### config.mk
export PLATFORM = asap7
export DESIGN_NAME = cd_oven_mode_sequencer_flat
export DESIGN_NICKNAME = d
export VERILOG_FILES = /design/src/rtl/cd_oven_mode_sequencer_pkg.sv /design/src/rtl/cd_oven_mode_sequencer_if.sv /design/src/rtl/cd_oven_mode_sequencer_ramp_step.sv /design/src/rtl/cd_oven_mode_sequencer.sv /design/src/flat_wrapper.sv
export SDC_FILE = /design/constraint.sdc
export NUM_CORES = 1
export LEC_CHECK = 0
export ABC_AREA = 1
export BUFFER_PORTS_ARGS = -buffer_cell BUFx2_ASAP7_75t_R
export CORE_UTILIZATION = 60
export CORNER = BC
export CTS_BUF_LIST = BUFx4_ASAP7_75t_R BUFx8_ASAP7_75t_R BUFx16f_ASAP7_75t_R
export CTS_CLUSTER_DIAMETER = 25
export CTS_CLUSTER_SIZE = 25
export DETAILED_ROUTE_END_ITERATION = 10
export PLACE_DENSITY = 0.81
export SLEW_MARGIN = 5
export SYNTH_ARGS = -nofsm -noshare
export SYNTH_HDL_FRONTEND = slang
export SYNTH_HIERARCHICAL = 1
export SYNTH_MINIMUM_KEEP_SIZE = 0
export SYNTH_SLANG_ARGS = --single-unit
### constraint.sdc
# times in ps, capacitances in fF
create_clock -name clk -period 1270 [get_ports clk]
set_input_delay 317.5 -clock clk [delete_from_list [all_inputs] [get_ports clk]]
set_output_delay 317.5 -clock clk [all_outputs]
set_load 5 [all_outputs]
### src/rtl/cd_oven_mode_sequencer_pkg.sv
// Shared types for the Cd oven mode sequencer: FSM states, mode codes and
// a helper for counter widths.
package cd_oven_mode_sequencer_pkg;

  typedef enum logic [2:0] {
    ST_OFF,
    ST_SEED,
    ST_RAMP,
    ST_LOCK,
    ST_FAULT
  } seq_state_e;

  typedef enum logic [1:0] {
    MODE_OFF  = 2'd0,
    MODE_99C  = 2'd1,
    MODE_119C = 2'd2,
    MODE_PROG = 2'd3
  } mode_e;

  // Counters must be at least one bit wide even for a modulus of 1.
  function automatic int cnt_width(input int n);
    return (n > 1) ? $clog2(n) : 1;
  endfunction

endpackage

### src/rtl/cd_oven_mode_sequencer_if.sv
// Mode request / setpoint bus between the display controller and the
// sequencer; the sequencer is the slave side.
interface cd_oven_mode_sequencer_if #(
  parameter int FILTER_IO_SIZE = 18
);
  logic        [1:0]                mode_req;
  logic signed [FILTER_IO_SIZE-1:0] sp_1;
  logic signed [FILTER_IO_SIZE-1:0] sp_2;
  logic signed [FILTER_IO_SIZE-1:0] sp_3;
  logic signed [FILTER_IO_SIZE-1:0] temp_in;
  logic signed [FILTER_IO_SIZE-1:0] shdn_thr;
  logic        [1:0]                mode_out;
  logic                             servo_en;
  logic signed [FILTER_IO_SIZE-1:0] sp_ramp;
  logic                             busy;
  logic                             fault;

  modport master (
    output mode_req, sp_1, sp_2, sp_3, temp_in, shdn_thr,
    input  mode_out, servo_en, sp_ramp, busy, fault
  );

  modport slave (
    input  mode_req, sp_1, sp_2, sp_3, temp_in, shdn_thr,
    output mode_out, servo_en, sp_ramp, busy, fault
  );
endinterface

### src/rtl/cd_oven_mode_sequencer_ramp_step.sv
// One rate-limited step of the setpoint toward its target; done flags that
// the target is within one step and may be taken directly.
module cd_sp_ramp_step #(
  parameter int FILTER_IO_SIZE = 18,
  parameter int STEP_SIZE      = 1
) (
  input  logic signed [FILTER_IO_SIZE-1:0] sp_ramp,
  input  logic signed [FILTER_IO_SIZE-1:0] tgt,
  output logic signed [FILTER_IO_SIZE-1:0] sp_next,
  output logic                             done
);
  localparam int MSB = FILTER_IO_SIZE - 1;
  localparam logic signed [FILTER_IO_SIZE:0]   STEP_W = (FILTER_IO_SIZE + 1)'(STEP_SIZE);
  localparam logic signed [FILTER_IO_SIZE-1:0] STEP_N = FILTER_IO_SIZE'(STEP_SIZE);

  // One bit wider so extreme setpoint/target pairs cannot wrap.
  logic signed [FILTER_IO_SIZE:0] diff;
  assign diff = {tgt[MSB], tgt} - {sp_ramp[MSB], sp_ramp};

  always_comb begin
    sp_next = tgt;
    done    = 1'b0;
    if (diff > STEP_W) begin
      sp_next = sp_ramp + STEP_N;
    end else if (diff < -STEP_W) begin
      sp_next = sp_ramp - STEP_N;
    end else begin
      done = 1'b1;
    end
  end
endmodule

### src/rtl/cd_oven_mode_sequencer.sv
// Sequences Cd oven servo mode changes: seeds the setpoint from the measured
// temperature, ramps it to the mode target and trips to a latched fault.
module cd_oven_mode_sequencer
  import cd_oven_mode_sequencer_pkg::*;
#(
  parameter int FILTER_IO_SIZE = 18,
  parameter int STEP_SIZE      = 1,
  parameter int STEP_DIV       = 10000,
  parameter int SETTLE_CYC     = 1000
) (
  input logic                     clk,
  input logic                     rst_n,
  cd_oven_mode_sequencer_if.slave bus
);
  localparam int W   = FILTER_IO_SIZE;
  localparam int SCW = cnt_width(SETTLE_CYC);
  localparam int DCW = cnt_width(STEP_DIV);
  localparam logic [SCW-1:0] SETTLE_LAST = SCW'(SETTLE_CYC - 1);
  localparam logic [DCW-1:0] STEP_LAST   = DCW'(STEP_DIV - 1);

  seq_state_e          state, state_nxt;
  logic [SCW-1:0]      settle_cnt, settle_nxt;
  logic [DCW-1:0]      step_cnt, step_nxt;
  logic [1:0]          mode_q, mode_nxt;
  logic signed [W-1:0] sp_q, sp_nxt, tgt, step_sp;
  logic                servo_q, servo_nxt, busy_q, busy_nxt, fault_q, fault_nxt;
  logic                step_done, over_temp, req_off, mode_chg;

  assign over_temp = (bus.temp_in >= bus.shdn_thr);
  assign req_off   = (bus.mode_req == MODE_OFF);
  assign mode_chg  = (bus.mode_req != mode_q);

  always_comb begin
    tgt = '0;
    case (mode_q)
      MODE_99C:  tgt = bus.sp_1;
      MODE_119C: tgt = bus.sp_2;
      MODE_PROG: tgt = bus.sp_3;
      default:   tgt = '0;
    endcase
  end

  cd_sp_ramp_step #(
    .FILTER_IO_SIZE(W),
    .STEP_SIZE     (STEP_SIZE)
  ) u_ramp_step (
    .sp_ramp(sp_q),
    .tgt    (tgt),
    .sp_next(step_sp),
    .done   (step_done)
  );

  always_ff @(posedge clk or negedge rst_n) begin
    if (!rst_n) begin
      state      <= ST_OFF;
      settle_cnt <= '0;
      step_cnt   <= '0;
      mode_q     <= '0;
      sp_q       <= '0;
      servo_q    <= 1'b0;
      busy_q     <= 1'b0;
      fault_q    <= 1'b0;
    end else begin
      state      <= state_nxt;
      settle_cnt <= settle_nxt;
      step_cnt   <= step_nxt;
      mode_q     <= mode_nxt;
      sp_q       <= sp_nxt;
      servo_q    <= servo_nxt;
      busy_q     <= busy_nxt;
      fault_q    <= fault_nxt;
    end
  end

  always_comb begin
    state_nxt = state;
    if (state != ST_FAULT && over_temp) begin
      state_nxt = ST_FAULT;
    end else begin
      case (state)
        ST_OFF:   if (!req_off) state_nxt = ST_SEED;
        ST_SEED: begin
          if (req_off)                                      state_nxt = ST_OFF;
          else if (!mode_chg && settle_cnt == SETTLE_LAST)  state_nxt = ST_RAMP;
        end
        ST_RAMP: begin
          if (req_off)                                      state_nxt = ST_OFF;
          else if (mode_chg)                                state_nxt = ST_RAMP;
          else if (step_cnt == STEP_LAST && step_done)      state_nxt = ST_LOCK;
        end
        ST_LOCK: begin
          if (req_off)                                      state_nxt = ST_OFF;
          else if (mode_chg || !step_done)                  state_nxt = ST_RAMP;
        end
        ST_FAULT: if (req_off && !over_temp) state_nxt = ST_OFF;
        default:  state_nxt = ST_OFF;
      endcase
    end
  end

  // Registered outputs are decided from the destination state; seeding and
  // counter restarts key off whether this is a fresh entry or a mode change.
  always_comb begin
    mode_nxt   = mode_q;
    sp_nxt     = sp_q;
    settle_nxt = settle_cnt;
    step_nxt   = step_cnt;
    servo_nxt  = (state_nxt == ST_RAMP) || (state_nxt == ST_LOCK);
    busy_nxt   = (state_nxt == ST_SEED) || (state_nxt == ST_RAMP);
    fault_nxt  = (state_nxt == ST_FAULT);
    case (state_nxt)
      ST_SEED: begin
        mode_nxt = bus.mode_req;
        if (state != ST_SEED || mode_chg) begin
          sp_nxt     = bus.temp_in;
          settle_nxt = '0;
        end else begin
          settle_nxt = settle_cnt + SCW'(1);
        end
      end
      ST_RAMP: begin
        mode_nxt = bus.mode_req;
        if (state != ST_RAMP || mode_chg) begin
          step_nxt = '0;
        end else if (step_cnt == STEP_LAST) begin
          step_nxt = '0;
          sp_nxt   = step_sp;
        end else begin
          step_nxt = step_cnt + DCW'(1);
        end
      end
      ST_LOCK: sp_nxt = step_sp;
      default: mode_nxt = MODE_OFF;
    endcase
  end

  assign bus.mode_out = mode_q;
  assign bus.servo_en = servo_q;
  assign bus.sp_ramp  = sp_q;
  assign bus.busy     = busy_q;
  assign bus.fault    = fault_q;

endmodule
### src/flat_wrapper.sv
// flat-port wrapper written by rule: the top's interface ports become plain ports
module cd_oven_mode_sequencer_flat import cd_oven_mode_sequencer_pkg::*;
#(
  parameter int FILTER_IO_SIZE = 18,
  parameter int STEP_SIZE      = 1,
  parameter int STEP_DIV       = 10000,
  parameter int SETTLE_CYC     = 1000
)
  (clk, rst_n, bus_mode_req, bus_sp_1, bus_sp_2, bus_sp_3, bus_temp_in, bus_shdn_thr, bus_mode_out, bus_servo_en, bus_sp_ramp, bus_busy, bus_fault);
  cd_oven_mode_sequencer_if #(.FILTER_IO_SIZE(FILTER_IO_SIZE)) bus_i ();
  input logic clk;
  input logic rst_n;
  input wire logic [$bits(bus_i.mode_req)-1:0] bus_mode_req;
  input wire logic [$bits(bus_i.sp_1)-1:0] bus_sp_1;
  input wire logic [$bits(bus_i.sp_2)-1:0] bus_sp_2;
  input wire logic [$bits(bus_i.sp_3)-1:0] bus_sp_3;
  input wire logic [$bits(bus_i.temp_in)-1:0] bus_temp_in;
  input wire logic [$bits(bus_i.shdn_thr)-1:0] bus_shdn_thr;
  output wire logic [$bits(bus_i.mode_out)-1:0] bus_mode_out;
  output wire logic [$bits(bus_i.servo_en)-1:0] bus_servo_en;
  output wire logic [$bits(bus_i.sp_ramp)-1:0] bus_sp_ramp;
  output wire logic [$bits(bus_i.busy)-1:0] bus_busy;
  output wire logic [$bits(bus_i.fault)-1:0] bus_fault;
  assign bus_i.mode_req = bus_mode_req;
  assign bus_i.sp_1 = bus_sp_1;
  assign bus_i.sp_2 = bus_sp_2;
  assign bus_i.sp_3 = bus_sp_3;
  assign bus_i.temp_in = bus_temp_in;
  assign bus_i.shdn_thr = bus_shdn_thr;
  assign bus_mode_out = bus_i.mode_out;
  assign bus_servo_en = bus_i.servo_en;
  assign bus_sp_ramp = bus_i.sp_ramp;
  assign bus_busy = bus_i.busy;
  assign bus_fault = bus_i.fault;
  cd_oven_mode_sequencer #(.FILTER_IO_SIZE(FILTER_IO_SIZE), .STEP_SIZE(STEP_SIZE), .STEP_DIV(STEP_DIV), .SETTLE_CYC(SETTLE_CYC)) u_core (.clk(clk), .rst_n(rst_n), .bus(bus_i));
endmodule
==> results of run 1 <==
-- kinds of logic (layout without fill, tap and decap cells) --
| group | after synthesis | count (layout) |
|---|---|---|
| other | 1 | 48 |
| and+or+nand+nor | 383 | 383 |
| AOI/OAI and AO/OA | 261 | 261 |
| xor gates and xnor gates | 89 | 89 |
| adders and majority gates | 2 | 2 |
| buffers and inverters | 181 | 280 |
| DFF | 48 | 48 |
-- sequential cells by signal (all words and copies together), names as in the netlist --
name,flops
u_core/bus.fault,1
u_core/bus.mode_out,2
u_core/settle_cnt,10
u_core/bus.busy,1
u_core/state,1
u_core/bus.sp_ramp,18
u_core/step_cnt,14
u_core/bus.servo_en,1
-- cell usage after synthesis, types with 2 or more instances --
library cell and number:
OA21x2 14, OR2x2 3, OR4x1 7, INVx3 3
AO22x1 18, NOR2x1 139, AND3x1 31, OA211x2 2
FAx1 2, AND2x2 30, AO21x1 57, OAI21x1 101
BUFx6f 7, XOR2x2 60, XOR2x1 5, BUFx3 6
INVx5 2, NAND3x1 11, XNOR2x1 3, INVx1 131
BUFx2 14, AOI21x1 68, NOR2x2 3, AND4x1 2
INVx2 16, DFFASRHQNx1 48, XNOR2x2 21, NAND2x1 133
NOR3x1 12, NAND2x2 10
-- worst paths after layout --
check	start	to	slack, ps	depth (start not counted)
worst max-delay path	bus_sp_3[2]	u_core/bus.sp_ramp[13]	297	32
worst min register to register	u_core/step_cnt[11]	u_core/step_cnt[11]	43	1
min in group asynchronous	rst_n	u_core/settle_cnt[4]	300	1
max in group asynchronous	rst_n	u_core/step_cnt[4]	934	1
worst min-delay path	u_core/step_cnt[11]	u_core/step_cnt[11]	43	1
worst max register to register	u_core/bus.mode_out[0]	u_core/bus.sp_ramp[13]	439	33
-- layer usage --
metal	global-route usage [%]	wire, um	up-vias
M7	0	0	-
M6	0	0	0
M5	2.846	79	0
M4	1.532	159	79
M3	23.47	1094	408
M2	25.37	830	4393
M1	-	-	3294
-- layout make-up --
class / instances / area, um2
inverter: 152 / 7.086
clock buffer: 5 / 0.5103
timing repair buffer: 120 / 9.273
tap: 98 / 2.858
sequential: 48 / 18.20
tie: 48 / 2.100
multi-input combinational: 735 / 79.83
fill: 1034 / 57.11
clock inverter: 3 / 0.2187
-- power by group through the flow --
stage / logic [mW] / registers (mW) / clock network [mW]
detailed placement: 0.566 / 0.0681 / 0
floorplan: 0.511 / 0.0675 / 0
finish: 0.568 / 0.0665 / 0.0308
global placement: 0.558 / 0.0679 / 0
CTS: 0.567 / 0.0666 / 0.0308
global route: 0.590 / 0.0671 / 0.0322
-- worst register-to-register path: cells and delay by family (launching register included) --
family,cells,stage delay [ps]
AND/OR/NAND/NOR,14,325
AO/OA/AOI/OAI,13,319
buffers and inverters,5,73
flip-flops,1,56
adder cells (fa/ha/maj),1,53
-- metrics by stage --
stage          total power [mW]  setup slack (ps)  instances  util, %  area [um2]
2_1_floorplan            0.5781             389.3       1012        -       110.1
3_3_place_gp             0.6256             203.6       1198    66.94       118.6
3_5_place_dp             0.6342             260.5       1201    67.36       119.3
4_1_cts                  0.6643             307.4       1209    67.77       120.1
5_1_grt                  0.6896             275.3       1209    67.77       120.1
6_report                 0.6650             297.3       1209    67.77       120.1
-- placed cells by master, fill, tap and decap left out, drive strengths merged --
cell,netlist,routed
FA,2,2
OA21,14,14
NAND2,143,143
NOR3,12,12
DFFASRHQN,48,48
BUF,29,125
NAND3,11,11
AND2,31,31
AOI22,1,1
AO22,18,18
OAI21,101,101
XNOR2,24,24
TIEHI,1,48
OR4,7,7
INV,152,155
OR5,1,1
OR2,3,3
AO21,57,57
AND3,31,31
OA211,2,2
XOR2,65,65
AND4,2,2
NOR2,142,142
AOI21,68,68
==> results_dict.tcl, run 1 <==
set metrics [dict create \
    totalWireLength_mm 2.162 \
    cp_max_fo 20 \
    ant_nets 0 \
    place_hpwl_mm 1.819 \
    worstSetupPathType "in -> reg" \
    yosysTopAreaCellShare_pct 16.84 \
    cts.sinks 48 \
    status "complete, no violations" \
    post-route-period-util_pct 76.59 \
    syn_avg_cell_area_um2 0.1120 \
    rows 49 \
    cap_viol_max_count 0 \
    fmax_mhz 1028 \
    synth_comb_area_leader "simple AND/OR/NAND/NOR gates" \
    dieArea_um2 237.8 \
    syn_inst 965 \
    ys_seq_area_share_pct 16.84 \
    drt-initial-drc-count 96 \
    slew_headroom_pct 46.11 \
    arrival_ps 1012 \
    fin_crit_ps 972.7 \
    ys_warn_count 34 \
    tightest_slew_ps 172.4 \
    rsz0062_at_grt "no" \
    setup_tns_ps 0 \
    critPathMaxStageDelay_ps 58 \
    die_width_um 15.42 \
    worst-path-buf-inv 5 \
    path_delay_family "compound AO/OA/AOI/OAI gates" \
    io_buffers 116 \
    grt_use_total_pct 11.04 \
    routabilityCongestion 0.6084 \
    clk_pin_slew_ps 21 \
    cp.required_ps 1309 \
    numCtsBuffers 5 \
    diodes 0 \
    hold_ws_ps 43.06 \
    postCtsSetupBuffers 0 \
    p_int_uw 293.9 \
    clock_latency_ps 45 \
    power.static_leakage_nw 73.27 \
    drc 0 \
    grt_pass1_wl_mm 3.564 \
    vias_per_cell 6.761 \
    cts.path.max_buffers 2 \
    grt_pass1_vias 7718 \
    worst_clock_skew_ps 3.221 \
    grt_start_max_net_pins 49 \
    synth_simple_gate_area_share_pct 33.45 \
    cp-start-kind "input port" \
    synth.area.top_cells "DFFASRHQNx1, NOR2x1, OAI21x1, NAND2x1, XOR2x2" \
    holdBufCountCts 0 \
    core-area_um2 177.2 \
    synthAdderAreaFrac_pct 0.3777 \
    critPathCaptureType "register" \
    io-pin-count 117 \
    cts_root_buf "BUFx4" \
    synth_flop_cell "DFFASRHQNx1" \
    async_flop_share_pct 100.0 \
    slowest_stage "NOR2x1" \
    cts_tree "built" \
    gr-total-overflow 0 \
    syn_to_final_growth_pct 11.09 \
    initial_utilization_pct 61.00 \
    synth_top_cell_by_area "DFFASRHQNx1" \
    synth_xor_xnor_area_share_pct 13.31 \
    synth-seq-cells 48 \
    final_layout_size_suffix_gt1_share_pct 26.37 \
    hold_viol_final 0 \
    synth_cell_types 36 \
    fin_nets 1206 \
    slew_viol_final 0 \
    setup_violations 0 \
    synth_area_um2 108.1 \
    ir_drop_v 0.001654 \
    cts.repair.resized 0 \
    die_h_um 15.42 \
    seqPwrFrac_pct 10.0 \
    drtPass1Iterations 4 \
    p_clk_share_pct 4.6 \
    h-tree-depth 2 \
    hold_path_class "reg -> reg" \
    p_sw_share_pct 55.80 \
    p_comb_share_pct 85.4 \
    vias 8174 \
    power_switching_uw 371.0 \
    power_density_nw_per_um2 5538 \
    wl_per_cell_um 1.788 \
    synth_compound_area_share_pct 26.71 \
]
Power figures use the tool's default switching activity.
==> run 2: changes to the inputs <==
Clock period 1270 ps to 950 ps, I/O delays scaled along.
==> run 2 against run 1 <==
Effect of this change: sequential power is 34% higher; core utilization fell by 0.26 points; count of clock-buffer cells in the layout rose by 1; die area is the same; first-iteration DRC count increased by 31%; critical path type unchanged; critical path depth decreased by 1; critical endpoint unchanged; wire length increased by 0.37%; cell area fell by 0.38%; clock skew grew 0.89 ps; sequential share of layout area grew 0.057 points; clock power increased by 35%.
==> results_dict.tcl, run 2 (synthesis results as in run 1) <==
set metrics [dict create \
    grt_use_total_pct 11.17 \
    multi_input_area_um2 79.83 \
    fmax_mhz 1246 \
    fillers 1028 \
    rows 49 \
    fin_nets 1206 \
    critPathMaxStageDelay_ps 67 \
    slew_headroom_pct 24.03 \
    vias_per_cell 6.831 \
    hold_viol_final 0 \
    h-tree-depth 2 \
    slew_viol_final 0 \
    cp-start-kind "input port" \
    power.static_leakage_nw 72.54 \
    drt-initial-drc-count 126 \
    hold_depth 1 \
    worstSetupPathType "in -> reg" \
    ir_drop_v 0.001923 \
    fin_total_pwr_uw 880.1 \
    vias 8259 \
    hold_path_class "reg -> reg" \
    die_h_um 15.42 \
    cts.path.max_buffers 2 \
    ant_nets 0 \
    holdBufCountCts 0 \
    fin_crit_ps 802.6 \
    diodes 0 \
    register_area_um2 18.20 \
    numCtsBuffers 5 \
    largest_reg_flops 18 \
    post-route-util_pct 67.51 \
    drtPass1Iterations 4 \
    cp_max_fo 18 \
    cts_root_buf "BUFx4" \
    grt_pass1_wl_mm 3.592 \
    cts.sinks 48 \
    setup_violations 0 \
    die_width_um 15.42 \
    layout_commonest_cell "NOR2x1" \
    grt_start_max_net_pins 49 \
    clk_pin_slew_ps 22 \
    dieArea_um2 237.8 \
    totalWireLength_mm 2.170 \
    gr-total-overflow 0 \
    cts_tree "built" \
    io-pin-count 117 \
    syn_to_final_growth_pct 10.67 \
    crit_top_cell "OAI21x1" \
    place_hpwl_mm 1.787 \
    final_layout_size_suffix_gt1_share_pct 26.37 \
    hold_ws_ps 42.01 \
    critPathCaptureType "register" \
    clock_latency_ps 45 \
    worst_clock_skew_ps 4.109 \
    arrival_ps 833 \
    most-common-layout-cells "NOR2x1, NAND2x1, INVx1, BUFx2, OAI21x1" \
    power_density_nw_per_um2 7358 \
    rsz0062_at_grt "no" \
    cp.required_ps 981 \
    tightest_slew_ps 243.1 \
    grt_pass1_vias 7824 \
    io_buffers 116 \
    cap_viol_max_count 0 \
    wl_per_cell_um 1.795 \
    routabilityCongestion 0.5939 \
    postCtsSetupBuffers 0 \
    drc 0 \
    status "complete, no violations" \
    post-route-period-util_pct 84.48 \
    slowest_stage "NOR3x1" \
    setup_tns_ps 0 \
    reg2reg_depth 32 \
    initial_utilization_pct 61.00 \
    cts.repair.resized 0 \
    core-area_um2 177.2 \
]
==> run 2: path summary, 6_finish.rpt <==
path,startpoint,slack [ps],to
worst min-delay path,u_core/step_cnt[11],42,u_core/step_cnt[11]
worst max-delay path,bus_sp_3[2],147,u_core/bus.sp_ramp[13]
max in group asynchronous,rst_n,695,u_core/bus.sp_ramp[3]
worst max register to register,u_core/bus.mode_out[0],204,u_core/bus.sp_ramp[13]
worst min register to register,u_core/step_cnt[11],42,u_core/step_cnt[11]
min in group asynchronous,rst_n,224,u_core/settle_cnt[6]
==> run 2: metal layers <==
metal | vias to the layer above | wire (um) | global-route usage (%)
M2 | 4443 | 814 | 26.05
M7 | - | 0 | 0
M4 | 74 | 187 | 1.679
M1 | 3294 | - | -
M5 | 0 | 67 | 2.508
M6 | 0 | 0 | 0
M3 | 448 | 1101 | 23.65
==> run 2: layout make-up <==
cell class,count,share of cell area [%]
Multi-Input combinational cell,735,66.74
Sequential cell,48,15.21
Timing Repair Buffer,120,7.362
Inverter,152,5.924
Tap cell,98,2.389
Tie cell,48,1.755
Clock buffer,6,0.5119
Clock inverter,2,0.1097
==> run 2: stage by stage <==
step	worst slack (ps)	cell area (um2)	instances
6_report	147.4	119.6	1209
4_1_cts	151.5	119.6	1209
2_1_floorplan	149.3	110.1	1012
3_5_place_dp	105.8	118.9	1201
3_3_place_gp	117.9	118.9	1201
5_1_grt	120.5	119.6	1209
==> run 2: critical path: cells and delay by family <==
kind | cells | cell delay (ps)
fa+ha+maj | 1 | 54
buf+inv | 5 | 58
compound gates | 14 | 262
simple gates | 11 | 208
==> run 2: power by group <==
part	internal, mW	switching, mW	total (mW)
Sequential	0.0830	0.00594	0.0889
Clock	0.0161	0.0255	0.0416
Combinational	0.287	0.462	0.750
==> run 3: changes to the inputs <==
Settings changed: CORE_UTILIZATION 60 to 54, PLACE_DENSITY 0.81 to 0.77.
Clock period 950 ps to 700 ps, I/O delays scaled along.
==> run 3 against run 2 <==
Effect of this change: clock power grew 30%; via count is essentially flat; final cell count grew 3.9%; global-route usage shrank 0.69 points; die area grew 9.6%; largest cell class unchanged; largest power group unchanged.
==> results_dict.tcl, run 3 (synthesis results as in run 1) <==
set metrics [dict create \
    status "complete, no violations" \
    numCtsBuffers 5 \
    slowest_stage "DFFASRHQNx1" \
    register_area_um2 18.20 \
    drt-initial-drc-count 91 \
    cts.sinks 48 \
    multi_input_area_um2 80.31 \
    cp-start-kind "register" \
    io-pin-count 117 \
    fin_nets 1248 \
    worst-path-buf-inv 5 \
    syn_to_final_growth_pct 15.22 \
    slew_viol_final 0 \
    die_width_um 16.15 \
    cts_tree "built" \
    totalWireLength_mm 2.248 \
    fmax_mhz 1496 \
    routabilityCongestion 0.5983 \
    most-common-layout-cells "NOR2x1, NAND2x1, INVx1, BUFx2, OAI21x1" \
    cts.repair.resized 0 \
    h-tree-depth 2 \
    rows 52 \
    die_h_um 16.15 \
    critPathMaxStageDelay_ps 55 \
    power_switching_uw 681.6 \
    p_comb_share_pct 86.0 \
    fin_total_pwr_mw 1.245 \
    grt_use_total_pct 10.49 \
    worstSetupPathType "reg -> reg" \
    tightest_slew_ps 165.7 \
    arrival_ps 698 \
    p_clk_share_pct 4.3 \
    wl_per_cell_um 1.790 \
    fin_crit_ps 668.6 \
    post-route-period-util_pct 95.51 \
    p_sw_share_pct 54.73 \
    hold_path_class "reg -> reg" \
    postCtsSetupBuffers 0 \
    grt_pass1_wl_mm 3.648 \
    cp_max_fo 18 \
    holdBufCountCts 0 \
    critPathCaptureType "register" \
    setup_tns_ps 0 \
    power.static_leakage_nw 77.92 \
    grt_start_max_net_pins 49 \
    slew_headroom_pct 48.23 \
    final_layout_size_suffix_gt1_share_pct 29.95 \
    path_delay_family "compound AO/OA/AOI/OAI gates" \
    dieArea_um2 260.7 \
    dr_wl_m3_mm 1.162 \
    wl_m2_um 852 \
    layout_commonest_cell "NOR2x1" \
    largest_reg_flops 18 \
    seqPwrFrac_pct 9.7 \
    fillers 1134 \
    grt_pass1_vias 7965 \
    ant_nets 0 \
    io_buffers 116 \
    place_hpwl_mm 1.916 \
    vias 8255 \
    vias_per_cell 6.572 \
    p_int_uw 563.6 \
    cts.path.max_buffers 2 \
    cts_root_buf "BUFx4" \
    rsz0062_at_grt "no" \
    initial_utilization_pct 54.62 \
    cap_viol_max_count 0 \
    wl_m4_um 160 \
    core-area_um2 197.9 \
    drc 0 \
    gr-total-overflow 0 \
    drtPass1Iterations 3 \
    clk_pin_slew_ps 19 \
    diodes 0 \
    power_density_nw_per_um2 10000 \
    hold_viol_final 0 \
    ir_drop_v 0.003701 \
    worst_clock_skew_ps 2.589 \
    cp.required_ps 730 \
    clock_latency_ps 43 \
    setup_violations 0 \
]
-- run 3: cell count changes in the layout (fill, tap and decap cells not counted), moves of 3 or more --
cell    change
AO21x2      +3
BUFx6f     +11
BUFx3      +31
NOR2x1      -5
NOR2x2      +5
AO21x1      -3
-- run 3: worst register-to-register path: cells and delay by family (launching register included) --
family          cells  stage delay [ps]
simple gates       13              213
flops               1               55
fa+ha+maj           1               53
buf+inv             5               76
compound gates     13              231
xor+xnor            1               28
-- run 3: metrics by stage --
| stage | instances | instance area [um2] | util [%] | worst slack, ps | hold WS, ps |
|---|---|---|---|---|---|
| floorplan | 1012 | 111.0 | - | -31.59 | 40.22 |
| detailed placement | 1249 | 123.9 | 62.59 | -3.545 | 41.78 |
| global placement | 1249 | 123.9 | 62.59 | 2.625 | 41.77 |
| global route | 1256 | 124.5 | 62.93 | 5.554 | 43.93 |
| finish | 1256 | 124.5 | 62.93 | 31.40 | 42.28 |
| CTS | 1256 | 124.5 | 62.93 | 36.75 | 41.96 |
-- run 3: worst paths after layout --
kind	start	to	slack [ps]	cells past startpoint
worst max register to register	u_core/bus.mode_out[1]	u_core/bus.sp_ramp[16]	31	33
max in group asynchronous	rst_n	u_core/state[0]	505	1
worst min-delay path	u_core/step_cnt[11]	u_core/step_cnt[11]	42	1
min in group asynchronous	rst_n	u_core/bus.sp_ramp[1]	159	1
worst min register to register	u_core/step_cnt[11]	u_core/step_cnt[11]	42	1
worst max-delay path	u_core/bus.mode_out[1]	u_core/bus.sp_ramp[16]	31	33
-- run 3: layout make-up --
| class | instances | share of cell area (%) |
|---|---|---|
| Tap cell | 104 | 2.435 |
| Tie cell | 48 | 1.686 |
| Sequential cell | 48 | 14.61 |
| Timing Repair Buffer | 162 | 10.54 |
| Clock inverter | 1 | 0.04683 |
| Multi-Input combinational cell | 735 | 64.49 |
| Inverter | 152 | 5.702 |
| Clock buffer | 6 | 0.4917 |
-- run 3: power by group through the flow --
stage	Sequential (mW)	Clock, mW	Combinational [mW]
after detailed placement	0.123	0	1.07
after floorplan	0.123	0	0.928
final	0.121	0.0539	1.07
after global placement	0.123	0	1.06
after CTS	0.121	0.0539	1.07
after global routing	0.121	0.0570	1.11
-- run 3: layer usage --
layer / global-route usage, % / part of all wire, %
M3: 22.78 / 52
M5: 2.368 / 3.3
M2: 23.62 / 38
M7: 0 / 0
M4: 1.710 / 7.1
M6: 0 / 0
